File: src/rtl/dsi_hs_rx_monitor.sv
// DSI HS lane monitor: parses the first packet of every HS burst and keeps wrap-around statistics.
// Optional header ECC checking is built in when DSI_HS_RX_MONITOR_ECC_CHECK_EN is defined.
module dsi_hs_rx_monitor #(
   parameter int NUM_LANES = 4,
   parameter int CNT_W     = 16
) (
   input  logic             i_mipi_tx_pclk,
   input  logic             i_rst,
   input  logic [3:0]       i_hs_oe,
   input  logic [7:0]       i_hs_d0,
   input  logic [7:0]       i_hs_d1,
   input  logic [7:0]       i_hs_d2,
   input  logic [7:0]       i_hs_d3,
   output logic             o_pkt_valid,
   output logic [1:0]       o_pkt_vc,
   output logic [5:0]       o_pkt_dt,
   output logic [15:0]      o_pkt_wc,
   output logic             o_long_done,
   output logic [CNT_W-1:0] o_burst_cnt,
   output logic [CNT_W-1:0] o_frame_cnt,
   output logic [CNT_W-1:0] o_line_cnt,
   output logic [CNT_W-1:0] o_long_cnt,
   output logic [CNT_W-1:0] o_sync_err_cnt,
   output logic [CNT_W-1:0] o_trunc_err_cnt,
   output logic [CNT_W-1:0] o_ecc_err_cnt
);

   localparam logic [7:0]       SYNC_BYTE = 8'hB8;
   localparam logic [1:0]       HDR_LAST  = 2'(4 / NUM_LANES - 1);
   localparam logic [16:0]      LANE_STEP = 17'(NUM_LANES);
   localparam logic [CNT_W-1:0] CNT_ONE   = CNT_W'(1);

   typedef enum logic [1:0] {IDLE, HDR, PAYLOAD, DRAIN} state_t;

   state_t      state;
   logic        prev_oe;
   logic        start_blk;
   logic [1:0]  hdr_cyc;
   logic [7:0]  hdr_q [4];
   logic [16:0] rem_cnt;
   logic [7:0]  lane_d [4];
   logic [7:0]  hdr_w [4];
   logic        oe0;
   logic        burst_start;
   logic        sync_ok;
   logic        hdr_fire;
   logic [5:0]  dt_w;
   logic [15:0] wc_w;

   function automatic logic is_long_dt(input logic [3:0] dt_lo);
      return (dt_lo == 4'h9) || (dt_lo == 4'hC) || (dt_lo == 4'hD) || (dt_lo == 4'hE);
   endfunction

   assign lane_d[0] = i_hs_d0;
   assign lane_d[1] = i_hs_d1;
   assign lane_d[2] = i_hs_d2;
   assign lane_d[3] = i_hs_d3;

   // start_blk stops a burst that straddles reset release from looking like a fresh rising edge
   assign oe0         = i_hs_oe[0];
   assign burst_start = oe0 & ~prev_oe & ~start_blk;

   always_comb begin
      sync_ok = 1'b1;
      for (int i = 0; i < NUM_LANES; i++) begin
         if (!i_hs_oe[i] || (lane_d[i] != SYNC_BYTE)) sync_ok = 1'b0;
      end
   end

   // Header view: bytes of the current header cycle come from the lanes, earlier ones from hdr_q
   always_comb begin
      for (int i = 0; i < 4; i++) begin
         if ((i / NUM_LANES) == int'(hdr_cyc)) hdr_w[i] = lane_d[i % NUM_LANES];
         else                                  hdr_w[i] = hdr_q[i];
      end
   end

   assign dt_w     = hdr_w[0][5:0];
   assign wc_w     = {hdr_w[2], hdr_w[1]};
   assign hdr_fire = (state == HDR) && oe0 && (hdr_cyc == HDR_LAST);

   // Header capture and payload byte countdown
   always_ff @(posedge i_mipi_tx_pclk) begin
      if (state == HDR) begin
         hdr_q   <= hdr_w;
         rem_cnt <= {1'b0, wc_w} + 17'd2;
      end else if (state == PAYLOAD) begin
         rem_cnt <= rem_cnt - LANE_STEP;
      end
   end

   always_ff @(posedge i_mipi_tx_pclk) begin
      if (i_rst) begin
         state           <= IDLE;
         prev_oe         <= 1'b0;
         start_blk       <= 1'b1;
         hdr_cyc         <= 2'd0;
         o_pkt_valid     <= 1'b0;
         o_long_done     <= 1'b0;
         o_pkt_vc        <= 2'd0;
         o_pkt_dt        <= 6'd0;
         o_pkt_wc        <= 16'd0;
         o_burst_cnt     <= '0;
         o_frame_cnt     <= '0;
         o_line_cnt      <= '0;
         o_long_cnt      <= '0;
         o_sync_err_cnt  <= '0;
         o_trunc_err_cnt <= '0;
      end else begin
         prev_oe     <= oe0;
         o_pkt_valid <= 1'b0;
         o_long_done <= 1'b0;
         if (!oe0) start_blk <= 1'b0;

         case (state)
            IDLE, DRAIN: begin
               if ((state == DRAIN) && !oe0) state <= IDLE;
               if (burst_start) begin
                  o_burst_cnt <= o_burst_cnt + CNT_ONE;
                  hdr_cyc     <= 2'd0;
                  if (sync_ok) begin
                     state <= HDR;
                  end else begin
                     o_sync_err_cnt <= o_sync_err_cnt + CNT_ONE;
                     state          <= DRAIN;
                  end
               end
            end

            HDR: begin
               if (!oe0) begin
                  o_trunc_err_cnt <= o_trunc_err_cnt + CNT_ONE;
                  state           <= IDLE;
               end else if (hdr_cyc == HDR_LAST) begin
                  o_pkt_valid <= 1'b1;
                  o_pkt_vc    <= hdr_w[0][7:6];
                  o_pkt_dt    <= dt_w;
                  o_pkt_wc    <= wc_w;
                  if (dt_w == 6'h01) o_frame_cnt <= o_frame_cnt + CNT_ONE;
                  if (dt_w == 6'h21) o_line_cnt  <= o_line_cnt + CNT_ONE;
                  state <= is_long_dt(dt_w[3:0]) ? PAYLOAD : DRAIN;
               end else begin
                  hdr_cyc <= hdr_cyc + 2'd1;
               end
            end

            PAYLOAD: begin
               if (!oe0) begin
                  o_trunc_err_cnt <= o_trunc_err_cnt + CNT_ONE;
                  state           <= IDLE;
               end else if (rem_cnt <= LANE_STEP) begin
                  o_long_done <= 1'b1;
                  o_long_cnt  <= o_long_cnt + CNT_ONE;
                  state       <= DRAIN;
               end
            end

            default: state <= IDLE;
         endcase
      end
   end

`ifdef DSI_HS_RX_MONITOR_ECC_CHECK_EN
   // 6-bit Hamming ECC over the 24 header bits, D0 = DI[0]
   function automatic logic [5:0] hdr_ecc(input logic [23:0] d);
      logic [5:0] p;
      p[0] = ^(d & 24'hF12CB7);
      p[1] = ^(d & 24'hF2555B);
      p[2] = ^(d & 24'h749A6D);
      p[3] = ^(d & 24'hB8E38E);
      p[4] = ^(d & 24'hDF03F0);
      p[5] = ^(d & 24'hEFFC00);
      return p;
   endfunction

   logic ecc_bad;
   assign ecc_bad = (hdr_ecc({hdr_w[2], hdr_w[1], hdr_w[0]}) != hdr_w[3][5:0]) ||
                    (hdr_w[3][7:6] != 2'b00);

   always_ff @(posedge i_mipi_tx_pclk) begin
      if (i_rst)                    o_ecc_err_cnt <= '0;
      else if (hdr_fire && ecc_bad) o_ecc_err_cnt <= o_ecc_err_cnt + CNT_ONE;
   end
`else
   assign o_ecc_err_cnt = '0;
`endif

endmodule

File: config.mk
export PLATFORM = asap7
export DESIGN_NAME = dsi_hs_rx_monitor
export DESIGN_NICKNAME = d
export VERILOG_FILES = /design/src/rtl/dsi_hs_rx_monitor.sv
export SDC_FILE = /design/constraint.sdc
export NUM_CORES = 1
export LEC_CHECK = 0
export BUFFER_PORTS_ARGS = -buffer_cell BUFx3_ASAP7_75t_R
export CORE_MARGIN = 1
export CORE_UTILIZATION = 51
export CORNER = WC
export DETAILED_ROUTE_END_ITERATION = 8
export PLACE_DENSITY = 0.79
export SETUP_SLACK_MARGIN = 40.0
export SYNTH_ARGS = -nofsm -noshare
export SYNTH_HDL_FRONTEND = slang
export SYNTH_SLANG_ARGS = --single-unit
File: constraint.sdc
# times in ps, capacitances in fF
create_clock -name i_mipi_tx_pclk -period 530 [get_ports i_mipi_tx_pclk]
set_input_delay 26.5 -clock i_mipi_tx_pclk [delete_from_list [all_inputs] [get_ports i_mipi_tx_pclk]]
set_output_delay 26.5 -clock i_mipi_tx_pclk [all_outputs]
set_load 1 [all_outputs]
=== Word-level counts from Yosys, hierarchy flattened ===
Index checks and enable logic that the tools add are counted.

* Register bits after elaboration: 169
* Input bits: 38
* Output and inout bits: 138
* Word-level logic and storage cells: 110

* $add $sub $neg: 9
* $lt $le $gt $ge: 1
* Equal/unequal tests: 19
* Multiplexer cells: 24
* Bitwise operators: 8
* Reduce and logical (&&, ||, !) cells: 30

{| class="wikitable"
|+ Operators with widths
! cell !! number
|-
| 16-bit by 1-bit adder with 16-bit output (second input constant) || 6
|-
| 17-bit 2-to-1 mux || 2
|-
| 8-bit != test (second input constant) || 4
|-
| 8-bit 2-to-1 mux || 3
|-
| 2-bit 2-to-1 mux || 10
|-
| 16-bit by 2-bit adder with 17-bit output (second input constant) || 1
|-
| 17-bit by 3-bit <= comparator with 1-bit output (second input constant) || 1
|-
| 17-bit by 3-bit subtractor with 17-bit output (second input constant) || 1
|-
| 4-bit equality test (second input constant) || 4
|-
| 3-bit AND reduction || 4
|-
| 4-bit AND reduction || 3
|-
| 1-bit logical OR || 7
|-
| 1-bit 2-to-1 mux || 7
|-
| 6-bit by 1-bit equality test with 1-bit output (second input constant) || 1
|-
| 6-bit equality test (second input constant) || 1
|-
| 2-bit zero test || 3
|-
| 2-bit != test (second input constant) || 3
|-
| 3-bit by 2-bit != test with 1-bit output (second input constant) || 2
|-
| 1-bit NOT || 6
|-
| 2-bit one-hot mux with 3 select lines || 1
|-
| 3-bit OR reduction || 2
|-
| 2-bit equality test (second input constant) || 2
|-
| 1-bit zero test || 4
|-
| 2-bit one-hot mux with 2 select lines || 1
|-
| 8 further kinds || 12
|}

=== Logic depth before layout (Yosys ltp) ===
Gate-level depths: netlist (run 1).

* Depth in word-level cells: 10
* Mapped depth: 9
* Depth with buffers taken out: 7

=== Worst setup path before layout (run 1) ===
Ideal clock, no wire load.

* Path type: register to register
* Start: reg state[0]
* End: reg o_burst_cnt[12]
* Library setup time: 29.6 ps
* Data arrival time: 535.0 ps
* Data required time: 500.4 ps
* Setup slack: -34.6 ps
* Cell stages (with the launch flop): 8
* Path buffers: 0
* Clock period less this slack: 564.6 ps
* Path through: DFFHQNx1 > XOR2x2 > OR3x1 > OR5x1 > OR5x1 > OR4x1 > NAND2x1 > AND3x1

* Cells in the longest elaborated chain, start to end: 3
* Elaborated cells between the ends (all ways): 4
* Classes of those cells: 1 x eq/ne; 3 x reduce/logical

{| class="wikitable"
|+ Ends and longest elaborated chain
! what !! RTL line !! source
|-
| from (decl) || 35 || <nowiki>state_t state;</nowiki>
|-
| from (signal assigned) || 141 || <nowiki>state <= is_long_dt(dt_w[3:0]) ? PAYLOAD : DRAIN;</nowiki>
|-
| 2-bit equality test or 2-bit zero test (tied branches) || 115 || <nowiki>case (state)</nowiki>
|-
| 2-bit OR reduction (*) || 115 ||
|-
| 2-bit AND reduction (no source line) (*) || -- ||
|-
| to (signal assigned) || 119 || <nowiki>o_burst_cnt <= o_burst_cnt + CNT_ONE;</nowiki>
|-
| to (decl) || 19 || <nowiki>output logic [CNT_W-1:0] o_burst_cnt,</nowiki>
|}

Mark *: on every way between the ends. The rest lies on a longest branch, timed or not.
A chain may end at the register's enable or synchronous reset.

=== Worst setup path after layout (run 1) ===
* Start: reg state[1]
* End: reg o_burst_cnt[15]

Same word-level chain as after synthesis.

==> impl_results.md, run 1 <==
* Delay of the slowest cell on the worst path at 104 ps
* Arrival time of the worst setup path at 619 ps
* Top-Level Pins at 176
* First-pass GRT wire length at around 4200 µm
* Leakage power figure at 2229 nW
* DRC viols at 0
* Number of search-and-repair iterations in the first detailed-routing pass at 4
* Tmin final at 514.2 ps
* Number of cells traversed by the worst hold path at 4
* Max Cap Violations at 0
* Overall die area at 309.5 µm²
* Half-perimeter wire length of the detailed placement result at approximately 1800 µm
* Worst IR drop on VDD at ~0.0029 V
* Slack of the critical path at 15.83 ps
* Most numerous cell types in the synthesized netlist: 165 x DFFHQNx1, 151 x INVx1, 87 x BUFx2
* Combinational Power Share at 0.307
* Required time of the worst setup path at 635 ps
* Detail Route Antenna Nets at 0
* Clock buffer count from CTS at 17
* Vias per inst at 6.997
* Fin. Hold Viols at 0
* RR Startpoint: state[1]
* Hold Path End: o_pkt_wc[1]
* Flop-to-flop setup slack at roughly 16 ps
* # port buffers at 159
* Final antenna diode count at 0
* Vias in the first global route at 8,894
* CTS max path bufs at 2
* Internal power consumption at 0.6580 mW
* Total number of H-tree levels at 4
* Kind of path behind the tightest hold check: in2reg
* Layout overhead on the synthesized area at 24.19%
* Worst-path clk slew at between 20 and 30 ps
* Clock network power share at 0.270
* Last weighted congestion value of the routability-driven placer at ~0.55
* Transition time at the pin with the least slew margin at 164.0 ps
* Pwr/cell area at between 6000 and 7000 nW/µm²
* Maximum fanout along the worst path at 5
* Vias after detailed routing at ~9,700
* Clock tree root driver cell: BUFx4
* Kind of start point of the critical path: register
* Die boundary width at 17.59 µm
* Number of max-slew violations in the final report at 0
* Distinct cell type count of the synthesized netlist at 36
* Worst clock skew at 10.09 ps
* Library cell occupying the most area in the post-synthesis netlist: DFFHQNx1
* Drt initial violations at 236
* Largest net degree at the start of global routing at 61
* Kind of critical path: reg2reg
* Sequential share of power at 0.423
* Share of post-route cells with drive strength above 1 at 0.4101
* Number of cells produced by synthesis at 1,011
* Detailed-route wire length per cell at 1.898 µm
* R2R depth at 7
* Total global routing track utilization at 0.1028
* Total of warnings raised by yosys at 1
* Total setup violations reported at the end of the flow at 0
* Mapped Area at about 120 µm²
* Remaining Overflow, GRT at 0
* Crit share post-route at 0.9701
* Share of synthesized area occupied by flip-flops and latches at 0.3881
* Post-synth ARST share at 0
* Number of placement rows at 57
* Worst rel slew slack at 0.4875
* Crit-path slowest cell: DFFHQNx1
* Power dissipated by switching net loads at ~0.31 mW
* Die H at 17.59 µm
* # nets final at around 1,300
* TritonCTS clock tree: built
* Switching portion of total power at 0.3211
* Crit path top cell by count: OR5x1
* # clock sinks at 165
* Reg2Reg Capture Point: o_burst_cnt[15]
* Initial cell density of the core at 0.5180
* Clock latency on the worst-skew pair at around 130 ps
* Wire length reported by the detailed router at 2623 µm
* Filler-free cell count of the finished design at around 1,400
* Top cells by area, synth: DFFHQNx1 39%, XNOR2x2 5.6%, INVx1 5.3%
* Cell count after placement at 1,272
* Placeable core region at about 240 µm²
* Sequence of cells on the critical path: XOR2x2 > OR3x1 > OR5x1 > OR4x1 > OR5x1 > XNOR2x1 > AND2x2
* Worst hold path startpoint: i_hs_d1[1]
* Yosys top cell area share at 0.3881
* Status: complete, no violations
* Number of register bits inferred by synthesis at 165
* Fillers at approximately 1,200
* Worst setup timing slack at the placement stage at 13.88 ps
* Average cell area after synthesis at about 0.12 µm²
* Element type at the critical path end: register
* Dominant cell by count in the synthesized netlist: DFFHQNx1
* Unrepaired setup endpoints after global routing: true
* Dominant register cell in the synthesized netlist: DFFHQNx1
* Highest clock rate at slightly below 2000 MHz
[stage by stage]
| step | cell area [µm²] | hold WS (ps) | util | TNS, ps | power [mW] |
|---|---|---|---|---|---|
| 2_1_floorplan | 124.9 | 23.03 | - | -38.68 | 0.6570 |
| 3_3_place_gp | 140.5 | 65.89 | 0.5869 | 0 | 0.7000 |
| 3_5_place_dp | 140.5 | 66.10 | 0.5869 | 0 | 0.7036 |
| 4_1_cts | 153.0 | 1.812 | 0.6393 | 0 | 0.9714 |
| 5_1_grt | 154.0 | 0.01374 | 0.6433 | 0 | 1.003 |
| 6_report | 154.0 | 5.535 | 0.6433 | 0 | 0.9726 |
[routing by layer]
metal	track usage	up-vias	wire, µm
M1	-	3796	-
M2	0.2404	5146	991
M3	0.2022	629	1241
M4	0.03669	99	311
M5	0.02394	0	79
M6	0	0	0
M7	0	-	0
[how the worst max path moves through the flow]
stage | from | end | slack, ps | cells past startpoint
5_1_grt | state[1] | o_line_cnt[14] | 6 | 8
2_1_floorplan | state[0] | o_burst_cnt[12] | -16 | 7
3_5_place_dp | state[0] | o_line_cnt[14] | 14 | 9
6_report | state[1] | o_burst_cnt[15] | 16 | 7
3_3_place_gp | state[0] | o_line_cnt[14] | 19 | 9
4_1_cts | state[1] | o_burst_cnt[15] | 17 | 7
[layout make-up]
cell class	count	area [µm²]	share of cell area
Multi-Input combinational cell	604	63.23	0.4107
Tie cell	16	0.6998	0.004545
Timing Repair Buffer	299	24.77	0.1609
Inverter	152	6.721	0.04365
Clock inverter	14	3.543	0.02301
Sequential cell	165	48.11	0.3125
Clock buffer	18	3.572	0.02320
Tap cell	114	3.324	0.02159
[sequential cells by signal (all words and copies together), names as in the netlist]
name             count
hdr_cyc              2
hdr_q               20
o_burst_cnt         16
o_frame_cnt         16
o_line_cnt          16
o_long_cnt          16
o_long_done          1
o_pkt_dt             6
o_pkt_valid          1
o_pkt_vc             2
o_pkt_wc            16
o_sync_err_cnt      16
o_trunc_err_cnt     16
prev_oe              1
rem_cnt             17
start_blk            1
state                2
[placed cells by master (no fill, tap or decap), drive strengths merged]
master,synthesis,final
AO221,5,5
TIELO,1,16
AO32,3,3
OA22,3,3
OR2,19,19
AO21,49,49
DFFHQN,165,165
OR5,14,14
NAND2,70,70
OA211,34,34
OAI21,29,29
XNOR2,45,45
AOI211,5,5
AO22,1,1
AOI22,1,1
AND3,66,66
CKINVDC,0,9
AO31,1,1
AND4,15,15
OR4,32,32
OA21,19,19
AOI221,1,1
AOI21,19,19
MAJ,1,1
NOR2,37,37
NOR3,2,2
OR3,65,65
INV,152,157
AND5,5,5
NAND3,6,6
AND2,51,51
BUF,89,317
XOR2,6,6
[cells by family (layout without fill, tap and decap cells)]
kind of cell    Yosys count  count (layout)  synth area share
compound gates          170             170            0.1524
xor+xnor                 51              51           0.06620
fa+ha+maj                 1               1          0.001058
buf+inv                 241             483            0.1063
flops                   165             165            0.3881
other cells               1              16         0.0003528
simple gates            382             382            0.2856
[what timing repair did]
action | CTS | global route
hold buffers | 64 | 0
pin swaps | 3 | 6
endpoints found under the hold margin | 59 | 0
resized for setup | 14 | 10
setup buffers | 7 | 7
setup endpoints to repair | 47 | 53
[worst max-delay path: cells and delay by family (launching register included)]
family	cells	cell delay [ps]
xor+xnor	2	79
flops	1	104
simple gates	5	310
[power groups by stage]
stage	combinational, mW	sequential [mW]	clock, mW
2_1_floorplan	0.236	0.421	0
3_3_place_gp	0.279	0.421	0
3_5_place_dp	0.282	0.421	0
4_1_cts	0.296	0.411	0.265
5_1_grt	0.314	0.414	0.275
6_report	0.299	0.411	0.263
(Power assumes the default switching activity.)
==> inputs of run 2 (changes only) <==
--- a/config.mk
+++ b/config.mk
@@ -7,10 +7,10 @@
 export LEC_CHECK = 0
 export BUFFER_PORTS_ARGS = -buffer_cell BUFx3_ASAP7_75t_R
 export CORE_MARGIN = 1
-export CORE_UTILIZATION = 51
+export CORE_UTILIZATION = 55
 export CORNER = WC
 export DETAILED_ROUTE_END_ITERATION = 8
-export PLACE_DENSITY = 0.79
+export PLACE_DENSITY = 0.81
 export SETUP_SLACK_MARGIN = 40.0
 export SYNTH_ARGS = -nofsm -noshare
 export SYNTH_HDL_FRONTEND = slang
==> constraint.sdc (replaced) <==
# times in ps, capacitances in fF
create_clock -name i_mipi_tx_pclk -period 497 [get_ports i_mipi_tx_pclk]
set_input_delay 24.85 -clock i_mipi_tx_pclk [delete_from_list [all_inputs] [get_ports i_mipi_tx_pclk]]
set_output_delay 24.85 -clock i_mipi_tx_pclk [all_outputs]
set_load 1 [all_outputs]
==> run 2 against run 1 <==
Compared with the run above:
- the flow now finishes with violations (setup timing)
- highest routed layer unchanged
- via count up 2.5%
- clock skew down 0.82 ps
- core utilization up 7.6 points
==> impl_results.md, run 2 (synthesized netlist as in run 1, its figures left out) <==
* Sequence of cells on the critical path: NAND2x1 > BUFx3 > OR5x1 > OR2x2 > OR4x1 > OR3x1 > XNOR2x2 > AND2x2 (was XOR2x2 > OR3x1 > OR5x1 > OR4x1 > OR5x1 > XNOR2x1 > AND2x2)
* Layout overhead on the synthesized area at 28.89% (was 24.19%)
* Placed instance area at 142.6 µm² (was 140.5 µm²)
* Worst clock skew at 9.267 ps (was 10.09 ps)
* Number of search-and-repair iterations in the first detailed-routing pass at 4 (unchanged)
* Flip-flop count of the largest register, all copies and words added at 20 (unchanged)
* Placeable core region at 222.1 µm² (was 239.3 µm²)
* Total number of H-tree levels at 4 (unchanged)
* Overall die area at 289.5 µm² (was 309.5 µm²)
* Required time of the worst setup path at 600 ps (was 635 ps)
* Status: complete, but fails checks (was complete, no violations)
* PnR Total Power at 1.074 mW (was 0.9726 mW)
* Biggest registers after layout: hdr_q (20), rem_cnt (17) (unchanged)
* Vias per inst at 6.922 (was 6.997)
* Remaining Overflow, GRT at 0 (unchanged)
* DRC viols at 0 (unchanged)
* Share of post-route cells with drive strength above 1 at 0.4387 (was 0.4101)
* Kind of critical path: reg2reg (unchanged)
* Tmin final at 505.3 ps (was 514.2 ps)
* # nets final at 1,347 (was 1,293)
* Arrival time of the worst setup path at 608 ps (was 619 ps)
* Unrepaired setup endpoints after global routing: true (unchanged)
* Min Hold Slack at 5.652 ps (was 5.535 ps)
* Initial cell density of the core at 0.5582 (was 0.5180)
* Delay of the slowest cell on the worst path at 89 ps (was 104 ps)
* Commonest cells after routing, fill and taps aside: 190 x BUFx3, 165 x DFFHQNx1, 149 x INVx1 (was 167 x BUFx3, 165 x DFFHQNx1, 150 x INVx1)
* TritonCTS clock tree: built (unchanged)
* Number of placement rows at 55 (was 57)
* CTS max path bufs at 2 (unchanged)
* Last weighted congestion value of the routability-driven placer at 0.5559 (was 0.5492)
* Filler-free cell count of the finished design at 1,432 (was 1,382)
* Pwr/cell area at 6718 nW/µm² (was 6316 nW/µm²)
* # clock sinks at 165 (unchanged)
* Detailed-route wire length per cell at 1.968 µm (was 1.898 µm)
* Fin. Hold Viols at 0 (unchanged)
* First-pass GRT wire length at 4339 µm (was 4181 µm)
* Die boundary width at 17.01 µm (was 17.59 µm)
* Setup Total Neg Slack at -22.57 ps (was 0 ps)
* Worst-path clk slew at 26 ps (was 28 ps)
* Most common library cell in the layout ignoring fill and taps: BUFx3 (unchanged)
* Wire length reported by the detailed router at 2818 µm (was 2623 µm)
* Crit share post-route at 1.017 (was 0.9701)
* Transition time at the pin with the least slew margin at 137.2 ps (was 164.0 ps)
* Worst rel slew slack at 0.5714 (was 0.4875)
* Clock tree root driver cell: BUFx4 (unchanged)
* Largest net degree at the start of global routing at 51 (was 61)
* Kind of path behind the tightest hold check: in2reg (unchanged)
* Final antenna diode count at 0 (unchanged)
* Vias after detailed routing at 9,913 (was 9,670)
* Half-perimeter wire length of the detailed placement result at 1911 µm (was 1849 µm)
* Die H at 17.01 µm (was 17.59 µm)
* Leakage power figure at 2417 nW (was 2229 nW)
* Number of max-slew violations in the final report at 0 (unchanged)
* Post-route standard cell area excluding fillers at 159.8 µm² (was 154.0 µm²)
* Max Cap Violations at 0 (unchanged)
* Slack of the critical path at -8.345 ps (was 15.83 ps)
* Clock buffer count from CTS at 17 (unchanged)
* Largest Register: hdr_q (unchanged)
* Kind of start point of the critical path: register (unchanged)
* Highest clock rate at 1979 MHz (was 1945 MHz)
* Detail Route Antenna Nets at 0 (unchanged)
* Top-Level Pins at 176 (unchanged)
* Vias in the first global route at 9,216 (was 8,894)
* Fillers at 1,007 (was 1,155)
* Drt initial violations at 158 (was 236)
* Maximum fanout along the worst path at 4 (was 5)
* Worst IR drop on VDD at 0.003449 V (was 0.002930 V)
* Violated checks: setup timing
* Crit-path slowest cell: DFFHQNx1 (unchanged)
* Total global routing track utilization at 0.1143 (was 0.1028)
* Clock latency on the worst-skew pair at 125 ps (was 127 ps)
* # port buffers at 159 (unchanged)
* Element type at the critical path end: register (unchanged)
* Cell count after placement at 1,297 (was 1,272)
* Total setup violations reported at the end of the flow at 5 (was 0)
run 2: critical path, delay by kind of cell (launching register included):
family	cells	cell delay, ps
xor+xnor	1	50
buf+inv	1	36
flops	1	89
simple gates	6	308
run 2: per-layer routing:
| metal | vias to the layer above | track usage | routed length, µm |
|---|---|---|---|
| M3 | 699 | 0.2319 | 1393 |
| M4 | 124 | 0.03589 | 323 |
| M6 | 0 | 0 | 0 |
| M7 | - | 0 | 0 |
| M1 | 3901 | - | - |
| M5 | 0 | 0.03291 | 111 |
| M2 | 5189 | 0.2571 | 989 |
run 2: layout make-up:
class	instances	area, µm²	share of cell area
flip-flops and latches	165	48.11	0.3011
tie cells	16	0.6998	0.004379
multi-input cells	604	63.71	0.3987
clock inverters	10	2.172	0.01359
well taps	110	3.208	0.02007
inverters	152	6.736	0.04215
repair buffers	353	30.34	0.1899
clock buffers	22	4.826	0.03020
run 2: path summary, 6_finish.rpt:
kind              start               to  slack, ps  cells past startpoint
max reg2reg  hdr_cyc[1]  o_frame_cnt[14]         -8                      8
min reg2reg  rem_cnt[1]       rem_cnt[1]         83                      1
max          hdr_cyc[1]  o_frame_cnt[14]         -8                      8
min          i_hs_d2[4]        hdr_q[12]          6                      4
run 2: metrics by stage:
| step | util | worst slack [ps] |
|---|---|---|
| finish | 0.7195 | -8.345 |
| global route | 0.7195 | -16.27 |
| floorplan | - | -48.73 |
| global placement | 0.6419 | 0.6306 |
| detailed placement | 0.6419 | -5.757 |
| CTS | 0.7054 | -5.184 |
run 2: repair_timing:
action | in CTS | in global routing
endpoints found under the setup margin | 74 | 73
pin swaps | 28 | 28
hold endpoints to repair | 54 | 0
hold buffers | 64 | 0
setup buffers | 19 | 20
gates resized for setup | 38 | 37
run 2: report_power, final:
group          switching [mW]  internal (mW)  total, mW
clock                   0.131          0.173      0.304
sequential             0.0368          0.400      0.438
combinational           0.160          0.169      0.332
total                   0.328          0.743       1.07
==> inputs of run 3 (changes only) <==
--- a/config.mk
+++ b/config.mk
@@ -6,11 +6,13 @@
 export NUM_CORES = 1
 export LEC_CHECK = 0
 export BUFFER_PORTS_ARGS = -buffer_cell BUFx3_ASAP7_75t_R
+export CELL_PAD_IN_SITES_DETAIL_PLACEMENT = 1
+export CELL_PAD_IN_SITES_GLOBAL_PLACEMENT = 1
 export CORE_MARGIN = 1
-export CORE_UTILIZATION = 55
+export CORE_UTILIZATION = 44
 export CORNER = WC
 export DETAILED_ROUTE_END_ITERATION = 8
-export PLACE_DENSITY = 0.81
+export PLACE_DENSITY = 0.83
 export SETUP_SLACK_MARGIN = 40.0
 export SYNTH_ARGS = -nofsm -noshare
 export SYNTH_HDL_FRONTEND = slang
==> run 3 against run 2 <==
Compared with the run above:
- the flow still finishes with violations (setup timing)
- non-clock buffer count is 1 lower
- clock power is 5% higher
- combinational power is 6.9% higher
- largest cell class unchanged
- sequential power hardly changed
- register-to-register slack worse by 3 ps
- hold slack better by 0.68 ps
- critical endpoint is now o_burst_cnt[12]
- power is 3.4% higher
==> impl_results.md, run 3 (synthesized netlist as in run 1, its figures left out) <==
* Transition time at the pin with the least slew margin at 129.2 ps (was 137.2 ps)
* Drt initial violations at 213 (was 158)
* # nets final at 1,346 (was 1,347)
* Most common library cell in the layout ignoring fill and taps: BUFx3 (unchanged)
* Kind of critical path: reg2reg (unchanged)
* Fin. Hold Viols at 0 (unchanged)
* Unrepaired setup endpoints after global routing: true (unchanged)
* Min Hold Slack at 6.332 ps (was 5.652 ps)
* Top-Level Pins at 176 (unchanged)
* Required time of the worst setup path at 599 ps (was 600 ps)
* Share of post-route cells with drive strength above 1 at 0.4379 (was 0.4387)
* TritonCTS clock tree: built (unchanged)
* Total global routing track utilization at 0.1053 (was 0.1143)
* Number of max-slew violations in the final report at 0 (unchanged)
* Remaining Overflow, GRT at 0 (unchanged)
* Worst-path clk slew at 25 ps (was 26 ps)
* Vias per inst at 6.954 (was 6.922)
* Leakage power figure at 2403 nW (was 2417 nW)
* Finished Core Util at 0.5771 (was 0.7195)
* Placeable core region at 275.7 µm² (was 222.1 µm²)
* Commonest cells after routing, fill and taps aside: 188 x BUFx3, 165 x DFFHQNx1, 150 x INVx1 (was 190 x BUFx3, 165 x DFFHQNx1, 149 x INVx1)
* Detailed-route wire length per cell at 2.160 µm (was 1.968 µm)
* PnR Total Power at 1.110 mW (was 1.074 mW)
* Die H at 18.79 µm (was 17.01 µm)
* Clock tree root driver cell: BUFx4 (unchanged)
* Violated checks: setup timing (unchanged)
* Last weighted congestion value of the routability-driven placer at 0.5449 (was 0.5559)
* Number of search-and-repair iterations in the first detailed-routing pass at 5 (was 4)
* Clock buffer count from CTS at 17 (unchanged)
* Overall die area at 352.9 µm² (was 289.5 µm²)
* Largest Register: hdr_q (unchanged)
* Wire length reported by the detailed router at 3114 µm (was 2818 µm)
* Total number of H-tree levels at 4 (unchanged)
* Flip-flop count of the largest register, all copies and words added at 20 (unchanged)
* Tmin final at 507.9 ps (was 505.3 ps)
* Total setup violations reported at the end of the flow at 9 (was 5)
* Kind of start point of the critical path: register (unchanged)
* First-pass GRT wire length at 4784 µm (was 4339 µm)
* Vias after detailed routing at 10,030 (was 9,913)
* Status: complete, but fails checks (unchanged)
* Worst setup timing slack at the placement stage at -18.10 ps (was -5.757 ps)
* Highest clock rate at 1969 MHz (was 1979 MHz)
* Vias in the first global route at 9,539 (was 9,216)
* DRC viols at 0 (unchanged)
* Pwr/cell area at 6974 nW/µm² (was 6718 nW/µm²)
* Layout overhead on the synthesized area at 28.33% (was 28.89%)
* Worst rel slew slack at 0.5964 (was 0.5714)
* Final antenna diode count at 0 (unchanged)
* Element type at the critical path end: register (unchanged)
* Clock latency on the worst-skew pair at 127 ps (was 125 ps)
* Initial cell density of the core at 0.4497 (was 0.5582)
* Worst clock skew at 10.21 ps (was 9.267 ps)
* Half-perimeter wire length of the detailed placement result at 2177 µm (was 1911 µm)
* Kind of path behind the tightest hold check: in2reg (unchanged)
* Largest net degree at the start of global routing at 48 (was 51)
* # clock sinks at 165 (unchanged)
* Setup Total Neg Slack at -61.24 ps (was -22.57 ps)
* Arrival time of the worst setup path at 610 ps (was 608 ps)
* Worst IR drop on VDD at 0.002876 V (was 0.003449 V)
* Detail Route Antenna Nets at 0 (unchanged)
* Max Cap Violations at 0 (unchanged)
* Biggest registers after layout: hdr_q (20), rem_cnt (17) (unchanged)
* CTS max path bufs at 2 (unchanged)
* Number of placement rows at 61 (was 55)
* # port buffers at 159 (unchanged)
* Die boundary width at 18.79 µm (was 17.01 µm)
* Crit share post-route at 1.022 (was 1.017)
* Maximum fanout along the worst path at 4 (unchanged)
* Slack of the critical path at -10.87 ps (was -8.345 ps)
[run 3: cell count changes in the layout (fill, tap and decap cells not counted), sizes merged]
cell	change
CKINVDC	-4
INV	+2
[run 3: path summary, 6_finish.rpt]
kind              slack [ps]  depth (start not counted)                 to               from
setup / recovery         -11                          7    o_burst_cnt[12]           state[1]
hold / removal             6                          4          hdr_q[22]         i_hs_d1[6]
setup reg to reg         -11                          7    o_burst_cnt[12]           state[1]
hold reg to reg           96                          1  o_sync_err_cnt[9]  o_sync_err_cnt[9]
[run 3: critical path: stages, from the launching register on]
cell and delay, ps:
DFFHQNx1 99, XOR2x2 52, OR3x1 51, OR5x1 73, OR5x1 84, OR4x1 68, NAND2x1 20, AND3x1 39
[run 3: cell type report]
| cell class | instances | area [µm²] |
|---|---|---|
| Clock buffer | 23 | 5.395 |
| Clock inverter | 8 | 1.050 |
| Fill cell | 2052 | 116.6 |
| Inverter | 152 | 6.736 |
| Multi-Input combinational cell | 604 | 63.71 |
| Sequential cell | 165 | 48.11 |
| Tap cell | 122 | 3.558 |
| Tie cell | 16 | 0.6998 |
| Timing Repair Buffer | 352 | 29.85 |
[run 3: timing repair]
| action | 4_1_cts | 5_1_grt |
|---|---|---|
| endpoints found under the hold margin | 56 | 0 |
| cloned | 0 | 2 |
| setup endpoints to repair | 100 | 95 |
| gates resized for setup | 43 | 27 |
| setup buffers | 18 | 19 |
| pin swaps | 24 | 40 |
| hold buffers | 64 | 0 |
[run 3: where the power goes]
part / internal [mW] / switching (mW)
registers: 0.400 / 0.0367
logic: 0.187 / 0.165
clock network: 0.190 / 0.127
[run 3: per-stage QoR]
stage,cells,cell area [µm²]
2_1_floorplan,1026,125.2
3_3_place_gp,1308,143.0
3_5_place_dp,1308,143.0
4_1_cts,1421,156.5
5_1_grt,1442,159.1
6_report,1442,159.1
[run 3: routing by layer]
metal | routed length (µm) | vias up | GRT usage | part of all wire
M1 | - | 3901 | - | -
M2 | 1181 | 5465 | 0.2374 | 0.38
M3 | 1578 | 564 | 0.2185 | 0.51
M4 | 278 | 98 | 0.03230 | 0.089
M5 | 76 | 0 | 0.02497 | 0.024
M6 | 0 | 0 | 0 | 0
M7 | 0 | - | 0 | 0
